**config.mk**
```make
export PLATFORM = asap7
export DESIGN_NAME = serial_add_sequencer_flat
export DESIGN_NICKNAME = d
export VERILOG_FILES = /design/src/rtl/serial_add_sequencer_if.sv /design/src/rtl/serial_add_sequencer.sv /design/src/flat_wrapper.sv
export SDC_FILE = /design/constraint.sdc
export NUM_CORES = 1
export LEC_CHECK = 0
export BUFFER_PORTS_ARGS = -buffer_cell BUFx2_ASAP7_75t_R
export CAP_MARGIN = 0
export CORE_MARGIN = 3
export CORE_UTILIZATION = 32
export CORNER = TC
export CTS_CLUSTER_SIZE = 24
export DETAILED_ROUTE_END_ITERATION = 10
export GPL_TIMING_DRIVEN = 0
export MAX_ROUTING_LAYER = M5
export PLACE_DENSITY = 0.54
export SLEW_MARGIN = 40
export SYNTH_ARGS = -nofsm -noshare
export SYNTH_HDL_FRONTEND = slang
export SYNTH_SLANG_ARGS = --single-unit
```
**constraint.sdc**
```tcl
# times in ps, capacitances in fF
create_clock -name clk -period 290 [get_ports clk]
set_clock_uncertainty 20 [all_clocks]
set_input_delay 29 -clock clk [delete_from_list [all_inputs] [get_ports clk]]
set_output_delay 29 -clock clk [all_outputs]
set_load 1 [all_outputs]
```
**src/rtl/serial_add_sequencer_if.sv**
```systemverilog
// Request/result handshake bundle for the bit-serial add/subtract engine.
// The requester uses the master modport and the engine uses the slave modport.
interface serial_add_sequencer_if #(
    parameter int WIDTH = 64
);
    logic             start_valid;
    logic             start_ready;
    logic             sub;
    logic [WIDTH-1:0] a_in;
    logic [WIDTH-1:0] b_in;
    logic             res_valid;
    logic             res_ready;
    logic [WIDTH-1:0] result;
    logic             carry_out;
    logic             overflow;
    logic             zero;
    logic             negative;
    logic             busy;

    modport master (
        output start_valid, sub, a_in, b_in, res_ready,
        input  start_ready, res_valid, result, carry_out, overflow, zero, negative, busy
    );

    modport slave (
        input  start_valid, sub, a_in, b_in, res_ready,
        output start_ready, res_valid, result, carry_out, overflow, zero, negative, busy
    );
endinterface

```
**src/rtl/serial_add_sequencer.sv**
```systemverilog
// Bit-serial add/subtract: one full-adder cell evaluated over WIDTH cycles,
// result and ALU flags presented through a valid/ready handshake.
module serial_add_sequencer #(
    parameter int WIDTH = 64
) (
    input  logic                  clk,
    input  logic                  reset_n,
    serial_add_sequencer_if.slave bus
);
    localparam int CW = (WIDTH > 1) ? $clog2(WIDTH) : 1;

    typedef enum logic [1:0] {IDLE, RUN, DONE} state_t;

    state_t           state, state_nxt;
    logic [WIDTH-1:0] a_q, b_q, res_q;
    logic [CW-1:0]    cnt;
    logic             carry;
    logic             c_q, v_q, z_q, n_q;

    logic             sum_bit, cout, last;
    logic [WIDTH-1:0] final_sum;

    assign sum_bit   = a_q[0] ^ b_q[0] ^ carry;
    assign cout      = (a_q[0] & b_q[0]) | (carry & (a_q[0] ^ b_q[0]));
    assign last      = (cnt == CW'(WIDTH - 1));
    // Sum bits shift into A's MSB, so on the last evaluation A already holds
    // the low WIDTH-1 result bits and only the current sum bit is missing.
    assign final_sum = {sum_bit, a_q[WIDTH-1:1]};

    always_ff @(posedge clk or negedge reset_n) begin
        if (!reset_n) state <= IDLE;
        else          state <= state_nxt;
    end

    always_comb begin
        state_nxt = state;
        case (state)
            IDLE:    if (bus.start_valid) state_nxt = RUN;
            RUN:     if (last)            state_nxt = DONE;
            DONE:    if (bus.res_ready)   state_nxt = IDLE;
            default:                      state_nxt = IDLE;
        endcase
    end

    always_ff @(posedge clk or negedge reset_n) begin
        if (!reset_n) begin
            a_q   <= '0;
            b_q   <= '0;
            res_q <= '0;
            cnt   <= '0;
            carry <= 1'b0;
            c_q   <= 1'b0;
            v_q   <= 1'b0;
            z_q   <= 1'b0;
            n_q   <= 1'b0;
        end else begin
            if (state == IDLE && bus.start_valid) begin
                a_q   <= bus.a_in;
                b_q   <= bus.sub ? ~bus.b_in : bus.b_in;
                carry <= bus.sub;
                cnt   <= '0;
            end else if (state == RUN) begin
                a_q   <= final_sum;
                b_q   <= {1'b0, b_q[WIDTH-1:1]};
                carry <= cout;
                cnt   <= cnt + CW'(1);
                if (last) begin
                    // carry is the carry consumed by the MSB on this evaluation
                    res_q <= final_sum;
                    c_q   <= cout;
                    v_q   <= carry ^ cout;
                    z_q   <= (final_sum == '0);
                    n_q   <= sum_bit;
                end
            end
        end
    end

    assign bus.start_ready = (state == IDLE);
    assign bus.busy        = (state == RUN);
    assign bus.res_valid   = (state == DONE);
    assign bus.result      = res_q;
    assign bus.carry_out   = c_q;
    assign bus.overflow    = v_q;
    assign bus.zero        = z_q;
    assign bus.negative    = n_q;
endmodule

```
**src/flat_wrapper.sv**
```systemverilog
// flat-port wrapper written by rule: the top's interface ports become plain ports
module serial_add_sequencer_flat 
#(
    parameter int WIDTH = 64
)
  (clk, reset_n, bus_start_valid, bus_sub, bus_a_in, bus_b_in, bus_res_ready, bus_start_ready, bus_res_valid, bus_result, bus_carry_out, bus_overflow, bus_zero, bus_negative, bus_busy);
  serial_add_sequencer_if #(.WIDTH(WIDTH)) bus_i ();
  input  logic clk;
  input  logic reset_n;
  input wire logic [$bits(bus_i.start_valid)-1:0] bus_start_valid;
  input wire logic [$bits(bus_i.sub)-1:0] bus_sub;
  input wire logic [$bits(bus_i.a_in)-1:0] bus_a_in;
  input wire logic [$bits(bus_i.b_in)-1:0] bus_b_in;
  input wire logic [$bits(bus_i.res_ready)-1:0] bus_res_ready;
  output wire logic [$bits(bus_i.start_ready)-1:0] bus_start_ready;
  output wire logic [$bits(bus_i.res_valid)-1:0] bus_res_valid;
  output wire logic [$bits(bus_i.result)-1:0] bus_result;
  output wire logic [$bits(bus_i.carry_out)-1:0] bus_carry_out;
  output wire logic [$bits(bus_i.overflow)-1:0] bus_overflow;
  output wire logic [$bits(bus_i.zero)-1:0] bus_zero;
  output wire logic [$bits(bus_i.negative)-1:0] bus_negative;
  output wire logic [$bits(bus_i.busy)-1:0] bus_busy;
  assign bus_i.start_valid = bus_start_valid;
  assign bus_i.sub = bus_sub;
  assign bus_i.a_in = bus_a_in;
  assign bus_i.b_in = bus_b_in;
  assign bus_i.res_ready = bus_res_ready;
  assign bus_start_ready = bus_i.start_ready;
  assign bus_res_valid = bus_i.res_valid;
  assign bus_result = bus_i.result;
  assign bus_carry_out = bus_i.carry_out;
  assign bus_overflow = bus_i.overflow;
  assign bus_zero = bus_i.zero;
  assign bus_negative = bus_i.negative;
  assign bus_busy = bus_i.busy;
  serial_add_sequencer #(.WIDTH(WIDTH)) u_core (.clk(clk), .reset_n(reset_n), .bus(bus_i));
endmodule
```
**asap7_excerpts/config.mk**
```make
# Some lines of asap7/config.mk
# The design's config.mk overrides what is set with ?=.
export DONT_USE_CELLS          = *x1p*_ASAP7* *xp*_ASAP7*
export DONT_USE_CELLS          += SDF* ICG*
export IO_PLACER_H             ?= M4
export IO_PLACER_V             ?= M5
export MIN_ROUTING_LAYER       ?= M2
export MIN_CLK_ROUTING_LAYER   ?= M4
export MAX_ROUTING_LAYER       ?= M7
```
**asap7_excerpts/tech.lef**
```lef
# Some lines of asap7/lef/asap7_tech_1x_201209.lef
LAYER M2
  TYPE ROUTING ;
  DIRECTION HORIZONTAL ;
  WIDTH 0.018 ;
  PITCH 0.045 0.036 ;
END M2
LAYER M3
  TYPE ROUTING ;
  DIRECTION VERTICAL ;
  PITCH 0.036 ;
  WIDTH 0.018 ;
END M3
LAYER M4
  TYPE ROUTING ;
  DIRECTION HORIZONTAL ;
  PITCH 0.048 ;
  WIDTH 0.024 ;
END M4
LAYER M5
  TYPE ROUTING ;
  DIRECTION VERTICAL ;
  PITCH 0.048 ;
  WIDTH 0.024 ;
END M5
LAYER M6
  TYPE ROUTING ;
  DIRECTION HORIZONTAL ;
  PITCH 0.064 ;
  WIDTH 0.032 ;
END M6
LAYER M7
  TYPE ROUTING ;
  DIRECTION VERTICAL ;
  PITCH 0.064 ;
  WIDTH 0.032 ;
  TYPE ROUTING ;
  DIRECTION VERTICAL ;
END M7
# Some lines of asap7/lef/asap7sc7p5t_28_R_1x_220121a.lef
SITE asap7sc7p5t
  CLASS CORE ;
  SIZE 0.054 BY 0.270 ;
END asap7sc7p5t
```
**asap7_excerpts/setRC.tcl**
```tcl
# Some lines of asap7/setRC.tcl
# Resistance in kohm and capacitance in fF, per um of wire. Final timing uses extracted values instead.
set_layer_rc -layer M2 -resistance 4.62311E-02 -capacitance 1.84542E-01
set_layer_rc -layer M3 -resistance 3.63251E-02 -capacitance 1.53955E-01
set_layer_rc -layer M4 -resistance 2.03083E-02 -capacitance 1.89434E-01
set_layer_rc -layer M5 -resistance 1.93005E-02 -capacitance 1.71593E-01
set_layer_rc -layer M6 -resistance 1.18619E-02 -capacitance 1.76146E-01
set_layer_rc -layer M7 -resistance 1.25311E-02 -capacitance 1.47030E-01
set_wire_rc -signal -resistance 3.23151E-02 -capacitance 1.73323E-01
set_wire_rc -clock -resistance 5.13971E-02 -capacitance 1.44549E-01
```
**asap7_excerpts/cells.lib**
```liberty
/* An excerpt, not the whole library; the values are those that the flow read. Cells: for some kinds
   of gate, the type with the most total area after synthesis of the first run. Some cells of the
   worst setup path after synthesis of the first run are included. Delay tables are given for some
   arcs of that path, cut to the rows and columns near its slews and loads. Of an arc's conditions,
   only those that set its delay on the path are kept. Further tables are examples, with their first
   few index points only. All files have the units and conditions of the first. Other cells,
   attributes and tables are omitted. */
/* asap7/lib/NLDM/asap7sc7p5t_AO_RVT_TT_nldm_211120.lib.gz */
library (asap7sc7p5t_AO_RVT_TT_nldm_211120) {
  delay_model : table_lookup;
  capacitive_load_unit (1,ff);
  leakage_power_unit : "1pW";
  time_unit : "1ps";
  voltage_unit : "1V";
  nom_temperature : 25;
  nom_voltage : 0.7;
  operating_conditions (PVT_0P7V_25C) {
    process : 1;
    temperature : 25;
    voltage : 0.7;
  }
  lu_table_template (delay_template_7x7_x1) {
    variable_1 : input_net_transition;
    variable_2 : total_output_net_capacitance;
  }
  cell (AO221x1_ASAP7_75t_R) {
    area : 0.1458;
    leakage_power () {
      value : 116.07;
    }
    pin (Y) {
      direction : output;
      function : "(A1 * A2) + (B1 * B2) + (C)";
    }
    pin (A1) {
      direction : input;
      capacitance : 0.47191;
    }
    pin (A2) {
      direction : input;
      capacitance : 0.437606;
    }
    pin (B1) {
      direction : input;
      capacitance : 0.517836;
    }
    pin (B2) {
      direction : input;
      capacitance : 0.484954;
    }
    pin (C) {
      direction : input;
      capacitance : 0.481658;
    }
  }
  cell (AO31x2_ASAP7_75t_R) {
    area : 0.23328;
    pin (Y) {
      direction : output;
      function : "(A1 * A2 * A3) + (B)";
      timing () {
        related_pin : "A2";
        timing_sense : positive_unate;
        timing_type : combinational;
        cell_rise (delay_template_7x7_x1) {
          index_1 ("10, 20");
          index_2 ("1.44, 2.88");
          values ( \
            "22.2094, 25.8761", \
            "24.5437, 28.2019" \
          );
        }
      }
    }
    pin (A1) {
      direction : input;
      capacitance : 1.10756;
    }
    pin (A2) {
      direction : input;
      capacitance : 1.03094;
    }
    pin (A3) {
      direction : input;
      capacitance : 1.02065;
    }
    pin (B) {
      direction : input;
      capacitance : 0.911775;
    }
  }
}
/* asap7/lib/NLDM/asap7sc7p5t_INVBUF_RVT_TT_nldm_220122.lib.gz */
library (asap7sc7p5t_INVBUF_RVT_TT_nldm_211120) {
  lu_table_template (delay_template_7x7_x1) {
    variable_1 : input_net_transition;
    variable_2 : total_output_net_capacitance;
  }
  cell (INVx1_ASAP7_75t_R) {
    area : 0.04374;
    leakage_power () {
      value : 51.1588;
    }
    pin (Y) {
      direction : output;
      function : "!A";
      timing () {
        related_pin : "A";
        timing_sense : negative_unate;
        timing_type : combinational;
        cell_rise (delay_template_7x7_x1) {
          index_1 ("20, 40");
          index_2 ("0.72, 1.44, 2.88");
          values ( \
            "11.5932, 15.2686, 21.1646", \
            "15.6899, 20.6986, 28.2361" \
          );
        }
      }
    }
    pin (A) {
      direction : input;
      capacitance : 0.619928;
    }
  }
}
/* asap7/lib/NLDM/asap7sc7p5t_OA_RVT_TT_nldm_211120.lib.gz */
library (asap7sc7p5t_OA_RVT_TT_nldm_211120) {
  cell (OAI21x1_ASAP7_75t_R) {
    area : 0.11664;
    leakage_power () {
      value : 140.085;
    }
    pin (Y) {
      direction : output;
      function : "(!A1 * !A2) + (!B)";
    }
    pin (A1) {
      direction : input;
      capacitance : 1.1124;
    }
    pin (A2) {
      direction : input;
      capacitance : 0.952497;
    }
    pin (B) {
      direction : input;
      capacitance : 1.25069;
    }
  }
}
/* asap7/lib/NLDM/asap7sc7p5t_SEQ_RVT_TT_nldm_220123.lib */
library (asap7sc7p5t_SEQ_RVT_TT_nldm_220123) {
  power_lut_template (passive_power_template_7x1) {
    variable_1 : input_transition_time;
  }
  cell (DFFASRHQNx1_ASAP7_75t_R) {
    area : 0.37908;
    leakage_power () {
      value : 288.555;
    }
    pin (QN) {
      direction : output;
      function : "IQN";
    }
    pin (CLK) {
      direction : input;
      capacitance : 0.462899;
      internal_power () {
        when : "(!D * !RESETN * !SETN * !QN)";
        rise_power (passive_power_template_7x1) {
          index_1 ("5, 10, 20");
          values ( \
            "0.267014, 0.264108, 0.259228" \
          );
        }
      }
    }
    pin (D) {
      direction : input;
      capacitance : 0.561679;
    }
    pin (RESETN) {
      direction : input;
      capacitance : 0.73979;
    }
    pin (SETN) {
      direction : input;
      capacitance : 1.07945;
    }
    ff (IQN,IQNN) {
      clear : "!SETN";
      clocked_on : "CLK";
      next_state : "!D";
      preset : "!RESETN";
    }
  }
}
/* asap7/lib/NLDM/asap7sc7p5t_SIMPLE_RVT_TT_nldm_211120.lib.gz */
library (asap7sc7p5t_SIMPLE_RVT_TT_nldm_211120) {
  lu_table_template (delay_template_7x7_x1) {
    variable_1 : input_net_transition;
    variable_2 : total_output_net_capacitance;
  }
  power_lut_template (power_template_7x7_x1) {
    variable_1 : input_transition_time;
    variable_2 : total_output_net_capacitance;
  }
  cell (AND5x1_ASAP7_75t_R) {
    area : 0.11664;
    pin (Y) {
      direction : output;
      function : "(A * B * C * D * E)";
      timing () {
        related_pin : "D";
        timing_sense : positive_unate;
        timing_type : combinational;
        cell_rise (delay_template_7x7_x1) {
          index_1 ("40, 80");
          index_2 ("5.76, 11.52");
          values ( \
            "66.12, 89.6583", \
            "71.088, 94.7693" \
          );
        }
      }
    }
    pin (A) {
      direction : input;
      capacitance : 0.515454;
    }
    pin (B) {
      direction : input;
      capacitance : 0.467662;
    }
    pin (C) {
      direction : input;
      capacitance : 0.466734;
    }
    pin (D) {
      direction : input;
      capacitance : 0.468173;
    }
    pin (E) {
      direction : input;
      capacitance : 0.505024;
    }
  }
  cell (FAx1_ASAP7_75t_R) {
    area : 0.20412;
    pin (CON) {
      direction : output;
      function : "(!A * !B) + (!A * !CI) + (!B * !CI)";
    }
    pin (SN) {
      direction : output;
      function : "(A * B * !CI) + (A * !B * CI) + (!A * B * CI) + (!A * !B * !CI)";
      timing () {
        related_pin : "A";
        timing_sense : positive_unate;
        timing_type : combinational;
        when : "(!B * CI)";
        cell_rise (delay_template_7x7_x1) {
          index_1 ("10, 20, 40, 80");
          index_2 ("0.72, 1.44, 2.88");
          values ( \
            "36.4113, 49.2783, 74.8086", \
            "38.7109, 51.7183, 77.3553", \
            "42.7498, 56.042, 81.7911", \
            "49.5804, 63.6229, 90.1215" \
          );
        }
      }
    }
    pin (A) {
      direction : input;
      capacitance : 1.82696;
    }
    pin (B) {
      direction : input;
      capacitance : 1.99671;
    }
    pin (CI) {
      direction : input;
      capacitance : 1.49446;
    }
  }
  cell (XNOR2x2_ASAP7_75t_R) {
    area : 0.16038;
    leakage_power () {
      value : 236.537;
    }
    pin (Y) {
      direction : output;
      function : "(A * B) + (!A * !B)";
      internal_power () {
        related_pin : "B";
        when : "!A";
        rise_power (power_template_7x7_x1) {
          index_1 ("5, 10");
          index_2 ("1.44, 2.88, 5.76");
          values ( \
            "0.489691, 0.497529, 0.505231", \
            "0.485732, 0.493245, 0.500665" \
          );
        }
      }
    }
    pin (A) {
      direction : input;
      capacitance : 0.972655;
    }
    pin (B) {
      direction : input;
      capacitance : 0.940348;
    }
  }
}
```
[Word-level counts from Yosys, hierarchy flattened]
Cells that the tools add are included.
Storage, ports and cells
  flip-flop bits (word level): 205
  word-level logic and storage cells: 44
Operators by class
  $add $sub $neg: 1
  eq/ne operators: 6
  muxes and demuxes: 13
  bitwise logic cells: 8
  reductions and logical operators: 6
Operator list (number)
  $mux W64: 5
  $logic_not A64 Y1: 1
  $not A64 Y64: 1
  $mux W6: 2
  $add A6 B1 Y6 const B: 1
  $eq A6 B6 Y1 const B: 1
  $mux W2: 3
  $pmux W2 S3: 1
  $reduce_and A3 Y1: 2
  $ne A2 B2 Y1 const B: 2
  $xor A1 B1 Y1: 3
  $and A1 B1 Y1: 2
  $eq A2 B1 Y1 const B: 1
  $eq A2 B2 Y1 const B: 1
  $logic_not A2 Y1: 1
  $mux W1: 2
  $ne A2 B1 Y1 const B: 1
  $reduce_bool A2 Y1: 1
  $logic_and A1 B1 Y1: 1
  $not A1 Y1: 1
  $or A1 B1 Y1: 1

[Longest topological paths before layout]
Gate-level depths: netlist of the first run.
  word-level depth: 5
  depth in mapped cells: 7
  depth with buffers taken out: 5

[Worst setup path after synthesis of the first run]
Ideal clock, no wire load.
  path type: register -> register
  from: reg u_core.carry
  to: reg u_core.z_q (netlist: u_core.bus.zero)
  library setup time: 19.0 ps
  arrival time: 254.3 ps
  data required time: 251.0 ps
  setup slack: -3.3 ps
  cell stages (with the launch flop): 6
  cell sequence: DFFASRHQNx1 > INVx1 > FAx1 > AND5x1 > AND4x1 > AO31x2
On the way
  word-level cells in the longest chain between the ends: 2
RTL lines
  from (decl): line serial_add_sequencer.sv:17  | logic carry;
  from (signal assigned): line serial_add_sequencer.sv:60  | carry <= bus.sub;
  from (signal assigned): line serial_add_sequencer.sv:65  | carry <= cout;
  $xor A1 B1 Y1: line serial_add_sequencer.sv:23  | assign sum_bit = a_q[0] ^ b_q[0] ^ carry;
  $logic_not A64 Y1: line serial_add_sequencer.sv:72  | z_q <= (final_sum == '0);
  to (signal assigned): line serial_add_sequencer.sv:72
  to (decl): line serial_add_sequencer.sv:18  | logic c_q, v_q, z_q, n_q;
No other way between the ends.
A chain may end at the register's enable or synchronous reset.

[Worst setup path after layout of the first run]
  from: reg u_core.state[1]
  to: reg u_core.res_q[62] (netlist: u_core.bus.result[62])
On the way
  word-level cells in the longest chain between the ends: 4
RTL lines
  from (decl): line serial_add_sequencer.sv:14  | state_t state, state_nxt;
  from (signal assigned): line serial_add_sequencer.sv:32  | else state <= state_nxt;
  $logic_not A2 Y1: line serial_add_sequencer.sv:57  | if (state == IDLE && bus.start_valid) begin
  $logic_and A1 B1 Y1: line serial_add_sequencer.sv:57
  $not A1 Y1 (no source line)
  $reduce_and A3 Y1 (no source line) *
  to (signal assigned): line serial_add_sequencer.sv:69  | res_q <= final_sum;
  to (decl): line serial_add_sequencer.sv:15  | logic [WIDTH-1:0] a_q, b_q, res_q;
Every way passes the cells marked *; elsewhere a longest branch is shown, timed or not.

[The excerpt's cells in the synthesized netlist of the first run]
Instances and area
  DFFASRHQNx1: number 204, area of all instances 77.332 um^2
  XNOR2x2: number 65, area of all instances 10.425 um^2
  AO221x1: number 65, area of all instances 9.477 um^2
  OAI21x1: number 69, area of all instances 8.048 um^2
  INVx1: number 139, area of all instances 6.080 um^2
  AND5x1: number 9, area of all instances 1.050 um^2
  AO31x2: number 1, area of all instances 0.233 um^2
  FAx1: number 1, area of all instances 0.204 um^2
  types not in the excerpt (19): number 460, area of all instances 42.690 um^2
  total: number 1013, area of all instances 155.539 um^2

[Worst setup path after synthesis of the first run, arc by arc]
Ideal clock, no wire load.
Start of the path
  path type: register -> register
  launch clock arrival: 0.0 ps
Arc by arc
  DFFASRHQNx1: arc CLK to QN, edges rise to fall, input slew 0.0 ps, fanout 2, load capacitance 1.59 fF, arc delay 57.4 ps
  INVx1: arc A to Y, edges fall to rise, input slew 28.9 ps, fanout 2, load capacitance 2.31 fF, arc delay 21.7 ps
  FAx1: arc A to SN, edges rise to rise, input slew 26.9 ps, fanout 3, load capacitance 2.42 fF, arc delay 70.7 ps
  AND5x1: arc D to Y, edges rise to rise, input slew 78.3 ps, fanout 1, load capacitance 0.57 fF, arc delay 49.5 ps
  AND4x1: arc D to Y, edges rise to rise, input slew 16.5 ps, fanout 1, load capacitance 1.03 fF, arc delay 33.3 ps
  AO31x2: arc A2 to Y, edges rise to rise, input slew 17.3 ps, fanout 1, load capacitance 0.56 fF, arc delay 21.7 ps
At the end point
  arrival time: 254.3 ps
  data required time: 251.0 ps
  setup slack: -3.3 ps

==> qor.txt, run 1 <==
Rows -> 80
Sink Count -> 204
DRT iter0 DRCs -> 309
Starting Density -> 32.8%
Yosys warning count -> 1
DRC violations left -> 0
WL/cell -> 2.18 um
cells along the critical path -> BUFx6f > BUFx6f > BUFx6f > AND5x2 > BUFx6f > BUFx12f > BUFx6f > OA21x2
Hold Path Origin -> bus_b_in[50]
status -> complete, but fails checks
top cells by count, synth -> DFFASRHQNx1, INVx1, BUFx2
Final Max Tran Viols -> 0
M3 routed WL -> 2110 um
Top delay family on crit path -> buffers and inverters
Seq/Total Area, Yosys -> 49.7%
largest cells by area after synthesis -> DFFASRHQNx1, XNOR2x2, AO221x1, OAI21x1, AO32x1
CP Buf/Inv Count -> 6
vias per cell -> 6.47
Final nets -> 2008
P&R area growth vs syn -> 44.8%
worst r2r dst -> u_core.bus.result[62]
CTS max path bufs -> 3
worst-skew pair later-pin latency -> 83 ps
M4 wire len -> 407 um
Vias -> 13200
# fillers -> 2409
Worst Hold Depth -> 6
Multi-input gate area -> 64.5 sq um
clock share of power -> 15.9%
Psw -> 1.33 mW
Fin. Hold Viols -> 0
share of layout cells above drive strength 1 -> 48.2%
ys async rst share -> 100%
Reg area -> 77.3 sq um
Hold EP -> u_core.b_q[50]
Syn Area/Cell -> 0.154 sq um
CP max stage delay -> 59 ps
Worst Setup Path Type -> register to register
die height -> 28.0 um
routed wire length -> 4440 um
R2R cell count -> 8
post-layout util -> 47.5%
Worst slew margin -> 54.9%
Fmax achieved -> 3390 MHz
Detailed Place HPWL -> 3240 um
largest net degree at the start of global routing -> 62
fin crit share -> 102%
worst vdd ir -> 12100 uV
vias in the first global route -> 11700
Cell variety after synth -> 27
Yosys top cell area share -> 49.7%
top sig layer -> M5
I/O Buffers -> 202
Int Power -> 2.66 mW
arrival time at the worst endpoint -> 337 ps
grt ovf -> 0
Crit path top cell by count -> BUFx6f
Sequential Power Share -> 37.7%
Slowest cell on crit path -> DFFASRHQNx1
Setup Viol. Count Final -> 59
first-pass GRT wire length -> 6550 um
Final Cell Area -> 225 sq um
core area -> 475 sq um
startpoint types -> register
CTS tree -> built
count leader, synth -> DFFASRHQNx1
reg-to-reg startpoint -> u_core.state[1]
clock slew at reported path FFs -> 17 ps
I/O Pins -> 204
depth of the CTS H-tree -> 1
TritonCTS Buffers -> 14
static leakage -> 176 nW
max_cap viols -> 0
unrepaired setup endpoints after global routing -> yes
leading area contributor after synthesis -> DFFASRHQNx1
CP max FO -> 8
diode count -> 0
Cells after Synth -> 1013
Worst-Margin Slew -> 144 ps
Final WS setup -> -5.07 ps
Die Area -> 787 sq um
Hold WC Path Type -> input pin to register
post-route ant nets -> 0
CTS root buffer -> BUFx8
Power Dens Cells -> 17700 nW/um^2
Yosys reg bits -> 204
Cell Area, Placed -> 185 sq um
failing checks -> negative setup slack
R2R Setup Slk -> -5 ps
Comb pwr share -> 46.4%
GP Congestion -> 0.584
wire length on M2 -> 1760 um
drt pass-1 iters -> 4
die span in x -> 28.0 um
crit end category -> register
GR Util All Layers -> 8.34%
min Tclk post-route -> 295 ps
Synth Flop Type -> DFFASRHQNx1
required time of the critical path -> 332 ps
switch share -> 33.4%
cell area after synthesis -> 156 sq um
[final cells by class]
| class | instances | area share, % |
|---|---|---|
| tap | 160 | 2.07 |
| multi-input combinational | 572 | 28.6 |
| inverter | 140 | 2.75 |
| tie | 204 | 3.96 |
| sequential | 204 | 34.3 |
| clock inverter | 2 | 0.0906 |
| clock buffer | 19 | 2.07 |
| buffer | 94 | 4.21 |
| timing repair buffer | 644 | 21.9 |
[placed cells by master, fill, tap and decap left out, types with 2 or more instances in the layout]
master / count
BUFx8: 4
NAND2x1: 67
DFFASRHQNx1: 204
BUFx3: 27
OAI21x1: 69
AND3x1: 64
INVx1: 136
AND5x1: 8
XNOR2x2: 65
BUFx16f: 12
AND4x1: 11
TIEHIx1: 204
INVx2: 3
AO21x1: 71
BUFx24: 3
BUFx4f: 6
AO221x1: 65
NOR2x1: 4
OR2x2: 2
AND2x2: 2
AO32x1: 63
BUFx6f: 17
BUFx2: 678
BUFx12f: 10
OA21x2: 69
OR3x1: 4
[power by group through the flow]
| stage | Combinational, mW | Clock (mW) | Sequential [mW] |
|---|---|---|---|
| floorplan | 1.30 | 0 | 1.48 |
| global placement | 1.59 | 0 | 1.52 |
| detailed placement | 1.60 | 0 | 1.52 |
| CTS | 1.79 | 0.646 | 1.50 |
| global route | 1.95 | 0.668 | 1.52 |
| finish | 1.85 | 0.635 | 1.50 |
[layer usage]
layer	vias up	track usage, %
M7	-	-
M5	0	1.41
M4	109	2.16
M3	704	12.8
M6	0	-
M2	7340	14.7
M1	5037	-
[metrics by stage]
step                worst slack [ps]  power [mW]  instances  hold WS (ps)  TNS, ps
finish                         -5.07        3.99       2039          1.42     -165
global route                   -9.27        4.14       2039        -0.113     -413
CTS                            -3.86        3.94       1940         -38.4    -3.95
detailed placement             -33.3        3.12       1581          16.1    -63.8
global placement                -145        3.11       1578          43.5   -25786
floorplan                      0.394        2.78       1216         -12.2        0
[flip-flops by register name (all words and copies together), names as in the netlist]
| name | flops |
|---|---|
| u_core.a_q | 64 |
| u_core.bus.result | 63 |
| u_core.b_q | 64 |
| u_core.bus.zero | 1 |
| u_core.bus.negative | 1 |
| u_core.carry | 1 |
| u_core.bus.carry_out | 1 |
| u_core.cnt | 6 |
| u_core.bus.overflow | 1 |
| u_core.state | 2 |
[how the worst max path moves through the flow]
stage,cells after the start,slack [ps],startpoint,to
after floorplan,5,0.4,u_core.carry,u_core.bus.zero
after global placement,1,-145,reset_n,u_core.b_q[13]
after detailed placement,5,-33,u_core.b_q[0],u_core.bus.zero
after CTS,5,-4,u_core.carry,u_core.bus.zero
after global routing,5,-9,u_core.carry,u_core.bus.zero
final,8,-5,u_core.state[1],u_core.bus.result[62]
[logic make-up after synthesis]
group,Yosys count,synth area share (%)
AOI/OAI and AO/OA,338,24.7
buffers and inverters,236,8.98
DFF,204,49.7
and+or+nand+nor,168,9.78
xor gates and xnor gates,65,6.70
adders and majority gates,1,0.131
other,1,0.0281
[tightest hold or removal path: cells and delay by family]
kind / cells / cell delay [ps]
buffers and inverters: 4 / 61
XOR/XNOR: 1 / 21
AO/OA/AOI/OAI: 1 / 8
[repair_timing]
item | CTS | global route
resized for setup | 38 | 30
endpoints found under the hold margin | 333 | 62
setup buffers | 14 | 8
hold buffers | 325 | 87
gates cloned | 1 | 4
pin swaps | 6 | 5
endpoints found under the setup margin | 15 | 159
Note: power is estimated with default switching activity, not from simulation.
==> run 2: changes to the inputs <==
--- a/config.mk
+++ b/config.mk
@@ -7,6 +7,8 @@
 export LEC_CHECK = 0
 export BUFFER_PORTS_ARGS = -buffer_cell BUFx2_ASAP7_75t_R
 export CAP_MARGIN = 0
+export CELL_PAD_IN_SITES_DETAIL_PLACEMENT = 0
+export CELL_PAD_IN_SITES_GLOBAL_PLACEMENT = 2
 export CORE_MARGIN = 3
 export CORE_UTILIZATION = 32
 export CORNER = TC
@@ -14,7 +16,7 @@
 export DETAILED_ROUTE_END_ITERATION = 10
 export GPL_TIMING_DRIVEN = 0
 export MAX_ROUTING_LAYER = M5
-export PLACE_DENSITY = 0.54
+export PLACE_DENSITY = 0.73
 export SLEW_MARGIN = 40
 export SYNTH_ARGS = -nofsm -noshare
 export SYNTH_HDL_FRONTEND = slang
==> run 2 against run 1 <==
  * Wire length rose by 0.18%
  * Sequential share of layout area hardly changed
  * The flow still finishes with violations (negative setup slack)
  * Sequential power about the same
  * Clock-buffer cell count rose by 3
  * Combinational power about the same
  * Global-route usage increased by 0.073 points
  * Hold slack worse by 0.37 ps
  * Critical path depth is 2 lower
==> qor.txt, run 2 (same netlist as run 1, synthesis figures left out) <==
status -> complete, but fails checks
failing checks -> negative setup slack
Hold EP -> u_core.b_q[0]
GR Util All Layers -> 8.41% (+0.073 points)
crit end category -> register
Detailed Place HPWL -> 3290 um (+1.4%)
Worst slew margin -> 60.1% (+5.2 points)
Worst setup startpoint -> u_core.b_q[0]
Worst Setup Path Type -> register to register
largest net degree at the start of global routing -> 61 (-1.6%)
grt ovf -> 0 (unchanged)
Fmax achieved -> 3350 MHz (-1.0%)
Final Max Tran Viols -> 0 (unchanged)
Hold Path Origin -> bus_sub
M3 routed WL -> 2110 um (+0.14%)
Worst-Margin Slew -> 128 ps (-16.6 ps)
core area -> 475 sq um (unchanged)
share of layout cells above drive strength 1 -> 48.2% (about the same)
I/O Buffers -> 202 (unchanged)
Final Cell Area -> 225 sq um (about the same)
CTS max path bufs -> 3 (unchanged)
Vias -> 13100 (-0.83%)
CP max FO -> 2 (-6)
Cell Area, Placed -> 185 sq um (unchanged)
depth of the CTS H-tree -> 1 (unchanged)
Final nets -> 2002 (-0.30%)
P&R area growth vs syn -> 44.7% (about the same)
DRT iter0 DRCs -> 369 (+19%)
worst vdd ir -> 10500 uV (-14%)
arrival time at the worst endpoint -> 341 ps (+4 ps)
DRC violations left -> 0 (unchanged)
Worst Hold Depth -> 4 (-2)
required time of the critical path -> 333 ps (about the same)
WL/cell -> 2.19 um (+0.33%)
static leakage -> 173 nW (-1.9%)
worst hold slack -> 1.05 ps (-0.368 ps)
Starting Density -> 32.8% (unchanged)
worst-skew pair later-pin latency -> 84 ps (about the same)
unrepaired setup endpoints after global routing -> yes
CTS root buffer -> BUFx8
Fin. Hold Viols -> 0 (unchanged)
diode count -> 0 (unchanged)
Setup Viol. Count Final -> 1 (-98%)
TritonCTS Buffers -> 14 (unchanged)
Rows -> 80 (unchanged)
post-route ant nets -> 0 (unchanged)
commonest non-fill, non-tap cell in the layout -> BUFx2
CTS tree -> built
first-pass GRT wire length -> 6580 um (+0.52%)
Hold WC Path Type -> input pin to register
worst r2r dst -> u_core.bus.zero
reg-to-reg startpoint -> u_core.b_q[0]
R2R cell count -> 6 (-2)
Final WS setup -> -8.18 ps (-3.11 ps)
startpoint types -> register
Sink Count -> 204 (unchanged)
vias in the first global route -> 11800 (+0.59%)
die span in x -> 28.0 um (unchanged)
Tot Pwr -> 4.06 mW (+1.7%)
routed wire length -> 4450 um (+0.18%)
max_cap viols -> 0 (unchanged)
most frequent cells in the layout -> BUFx2, DFFASRHQNx1, TIEHIx1
I/O Pins -> 204 (unchanged)
post-layout util -> 47.4% (about the same)
GP Congestion -> 0.590 (+1.1%)
vias per cell -> 6.42 (-0.68%)
Die Area -> 787 sq um (unchanged)
wire length on M2 -> 1710 um (-2.4%)
M4 wire len -> 416 um (+2.2%)
Power Dens Cells -> 18000 nW/um^2 (+1.8%)
drt pass-1 iters -> 4 (unchanged)
clock slew at reported path FFs -> 16 ps (about the same)
fin crit share -> 103% (+1.1 points)
min Tclk post-route -> 298 ps (+3.11 ps)
die height -> 28.0 um (unchanged)
setup_tns -> -8.18 ps (+157 ps)
R2R Setup Slk -> -8 ps (-3 ps)
## run 2: changes by cell type in the layout (fill, tap and decap cells not counted), moves of 4 or more
cell,change
BUFx12f,-6
BUFx2,-13
BUFx3,+14
BUFx4f,-4
BUFx8,+4
## run 2: area by class of cell
| type | count | area, sq um |
|---|---|---|
| fillers | 2519 | 250 |
| multi-input cells | 572 | 64.7 |
| well taps | 160 | 4.67 |
| plain buffers | 92 | 8.59 |
| clock inverters | 2 | 0.452 |
| inverters | 140 | 6.20 |
| flip-flops and latches | 204 | 77.3 |
| tie cells | 204 | 8.92 |
| clock buffers | 22 | 5.29 |
| repair buffers | 640 | 48.9 |
## run 2: stage by stage
| step | setup slack (ps) | cells |
|---|---|---|
| 6_report | -8.18 | 2036 |
| 2_1_floorplan | 0.394 | 1216 |
| 4_1_cts | -12.8 | 1934 |
| 3_3_place_gp | -143 | 1578 |
| 3_5_place_dp | -36.7 | 1581 |
| 5_1_grt | -19.2 | 2036 |
## run 2: how the worst max path moves through the flow
stage | slack [ps] | cells past startpoint | end
2_1_floorplan | 0.4 | 5 | u_core.bus.zero
3_3_place_gp | -143 | 1 | u_core.b_q[13]
3_5_place_dp | -37 | 5 | u_core.bus.zero
4_1_cts | -13 | 6 | u_core.bus.zero
5_1_grt | -19 | 6 | u_core.bus.zero
6_report | -8 | 6 | u_core.bus.zero
## run 2: worst max-delay path: stages (launching register included)
cell         delay [ps]
DFFASRHQNx1          65
INVx2                16
FAx1                 46
BUFx3                26
AND5x2               40
AND4x1               39
AO31x2               23
## run 2: timing repair
item,4_1_cts,5_1_grt
hold buffers,323,85
resized for setup,25,34
cloned,0,1
setup buffers,8,16
pin swaps,4,6
hold endpoints to repair,333,64
setup endpoints to repair,22,116
## run 2: layer usage
metal | share of wire [%] | vias to the layer above | global-route usage, %
M5 | 4.7 | 0 | 1.80
M6 | 0 | 0 | -
M4 | 9.3 | 145 | 2.18
M7 | 0 | - | -
M2 | 39 | 7237 | 14.3
M3 | 47 | 671 | 13.1
M1 | - | 5028 | -
## run 2: report_power, final
| part | internal, mW | leakage, nW | total [mW] | switching, mW |
|---|---|---|---|---|
| clock | 0.380 | 8.32 | 0.686 | 0.306 |
| combinational | 1.06 | 131 | 1.87 | 0.805 |
| sequential | 1.27 | 33.4 | 1.50 | 0.227 |
| total | 2.72 | 173 | 4.06 | 1.34 |
==> run 3: changes to the inputs <==
==> constraint.sdc (replaced) <==
# times in ps, capacitances in fF
create_clock -name clk -period 290 [get_ports clk]
set_clock_uncertainty 20 [all_clocks]
set_input_delay 29 -clock clk [delete_from_list [all_inputs] [get_ports clk]]
set_output_delay 29 -clock clk [all_outputs]
set_load 5 [all_outputs]
==> run 3 against run 2 <==
  * The run still ends with negative setup slack unresolved
  * Sequential power barely moved
  * Die area did not move
  * Register-to-register slack is essentially flat
  * Combinational power increased by 9%
  * Largest power group unchanged
  * Global-route usage hardly changed
  * Final area increased by 1.5%
  * Critical path depth is the same
  * Power is 4.3% higher
  * First-iteration DRC count fell by 2.2%
  * Utilization rose by 0.69 points
  * Cell count is 0.69% higher
==> qor.txt, run 3 (same netlist as run 1, synthesis figures left out) <==
worst r2r dst -> u_core.bus.zero
R2R cell count -> 6 (unchanged)
Final Max Tran Viols -> 0 (unchanged)
failing checks -> negative setup slack
commonest non-fill, non-tap cell in the layout -> BUFx2
Hold EP -> u_core.b_q[37]
post-route ant nets -> 0 (unchanged)
post-layout util -> 48.1% (+0.69 points)
share of layout cells above drive strength 1 -> 48.6% (+0.38 points)
die height -> 28.0 um (unchanged)
arrival time at the worst endpoint -> 342 ps (about the same)
Rows -> 80 (unchanged)
grt ovf -> 0 (unchanged)
Vias -> 13200 (+0.81%)
Worst-Margin Slew -> 142 ps (+14.6 ps)
worst vdd ir -> 11000 uV (+4.7%)
M2 Usage GRT -> 14.4% (+0.022 points)
routed wire length -> 4530 um (+1.8%)
Power Dens Cells -> 18500 nW/um^2 (+2.8%)
reg-to-reg startpoint -> u_core.b_q[0]
# fillers -> 2518 (-0.040%)
grt peak-use layer -> M2
first-pass GRT wire length -> 6590 um (+0.12%)
Slowest cell on crit path -> DFFASRHQNx1
CTS max path bufs -> 3 (unchanged)
M4 GRT Util -> 2.18% (-0.0048 points)
Sink Count -> 204 (unchanged)
Final nets -> 2016 (+0.70%)
TritonCTS Buffers -> 14 (unchanged)
CTS root buffer -> BUFx8
Cell Area, Placed -> 185 sq um (unchanged)
Fmax achieved -> 3340 MHz (-0.48%)
GR Util All Layers -> 8.42% (+0.0099 points)
CTS tree -> built
cells along the critical path -> INVx2 > FAx1 > BUFx3 > AND5x2 > AND4x1 > AO31x2
most frequent cells in the layout -> BUFx2, DFFASRHQNx1, TIEHIx1
CP max FO -> 2 (unchanged)
Hold Path Origin -> bus_b_in[37]
DRC violations left -> 0 (unchanged)
max_cap viols -> 0 (unchanged)
I/O Pins -> 204 (unchanged)
Die Area -> 787 sq um (unchanged)
M3 usage -> 13.1% (about the same)
CP max stage delay -> 65 ps (about the same)
Starting Density -> 32.8% (unchanged)
die span in x -> 28.0 um (unchanged)
Worst Setup Path Type -> register to register
I/O Buffers -> 202 (unchanged)
diode count -> 0 (unchanged)
worst-skew pair later-pin latency -> 84 ps (about the same)
placed cells -> 1581 (unchanged)
vias per cell -> 6.43 (+0.12%)
R2R Setup Slk -> -10 ps (about the same)
status -> complete, but fails checks
clock slew at reported path FFs -> 16 ps (about the same)
Hold WC Path Type -> input pin to register
Worst setup startpoint -> u_core.b_q[0]
P&R area growth vs syn -> 46.9%
core area -> 475 sq um (unchanged)
static leakage -> 182 nW (+5.2%)
drt pass-1 iters -> 5 (+1)
worst slack, placed -> -36.7 ps (unchanged)
fin crit share -> 103% (+0.50 points)
fin cells -> 2050 (+0.69%)
WL/cell -> 2.21 um (+1.1%)
Worst Hold Depth -> 6 (+2)
depth of the CTS H-tree -> 1 (unchanged)
unrepaired setup endpoints after global routing -> yes
Final WS setup -> -9.62 ps (-1.44 ps)
startpoint types -> register
GP Congestion -> 0.590 (unchanged)
largest net degree at the start of global routing -> 61 (unchanged)
vias in the first global route -> 11800 (+0.15%)
Detailed Place HPWL -> 3290 um (unchanged)
min Tclk post-route -> 300 ps (+1.44 ps)
crit end category -> register
Final Cell Area -> 228 sq um (+1.5%)
DRT iter0 DRCs -> 361 (-2.2%)
worst hold slack -> 0.865 ps (-0.187 ps)
Fin. Hold Viols -> 0 (unchanged)
Setup Viol. Count Final -> 2 (+1)
Worst slew margin -> 55.5% (-4.6 points)
required time of the critical path -> 332 ps (about the same)
-- run 3: cell types whose count changed in the layout (fill, tap and decap cells not counted) --
cell     delta
AND2x2      +1
AND2x4      -1
AND3x2      -1
AND3x4      +1
BUFx12f     +8
BUFx2       -3
BUFx3       -6
BUFx4f     +10
BUFx6f      +5
-- run 3: per-stage QoR --
| stage | power [mW] | TNS, ps |
|---|---|---|
| CTS | 4.14 | -27.2 |
| floorplan | 2.93 | 0 |
| finish | 4.23 | -13.0 |
| global placement | 3.26 | -26107 |
| detailed placement | 3.27 | -45.8 |
| global route | 4.39 | -66.9 |
-- run 3: cell type report --
cell class	instances	area, sq um	area share (%)
flip-flops and latches	204	77.3	33.9
multi-input cells	572	64.8	28.4
repair buffers	654	51.3	22.4
plain buffers	92	9.51	4.16
tie cells	204	8.92	3.91
inverters	140	6.20	2.71
clock buffers	22	5.29	2.32
well taps	160	4.67	2.04
clock inverters	2	0.452	0.198
-- run 3: power by group --
| group | leakage, nW | switching (mW) | total [mW] | internal (mW) |
|---|---|---|---|---|
| logic | 140 | 0.957 | 2.04 | 1.08 |
| registers | 33.4 | 0.229 | 1.50 | 1.27 |
| clock network | 8.32 | 0.307 | 0.688 | 0.380 |
-- run 3: worst max path at each step --
stage	endpoint	cells after the start
after global routing	u_core.bus.zero	6
final	u_core.bus.zero	6
after CTS	u_core.bus.zero	6
after floorplan	u_core.bus.zero	5
after detailed placement	u_core.bus.zero	5
after global placement	u_core.b_q[13]	1
-- run 3: metal layers --
layer	routed length [um]	part of all wire (%)
M5	207	4.6
M3	2160	48
M6	0	0
M4	426	9.4
M7	0	0
M2	1740	38
-- run 3: worst max-delay path, delay by kind of cell (launching register included) --
family	cells	cell delay, ps
AO/OA/AOI/OAI	1	24
buffers and inverters	2	42
adder cells (fa/ha/maj)	1	47
flip-flops	1	65
AND/OR/NAND/NOR	2	80
-- run 3: timing repair --
| action | CTS | global route |
|---|---|---|
| gates cloned | 0 | 11 |
| setup buffers | 9 | 20 |
| pin swaps | 4 | 6 |
| hold buffers | 325 | 83 |
| gates resized for setup | 37 | 74 |
| endpoints found under the setup margin | 22 | 150 |
| endpoints found under the hold margin | 333 | 64 |
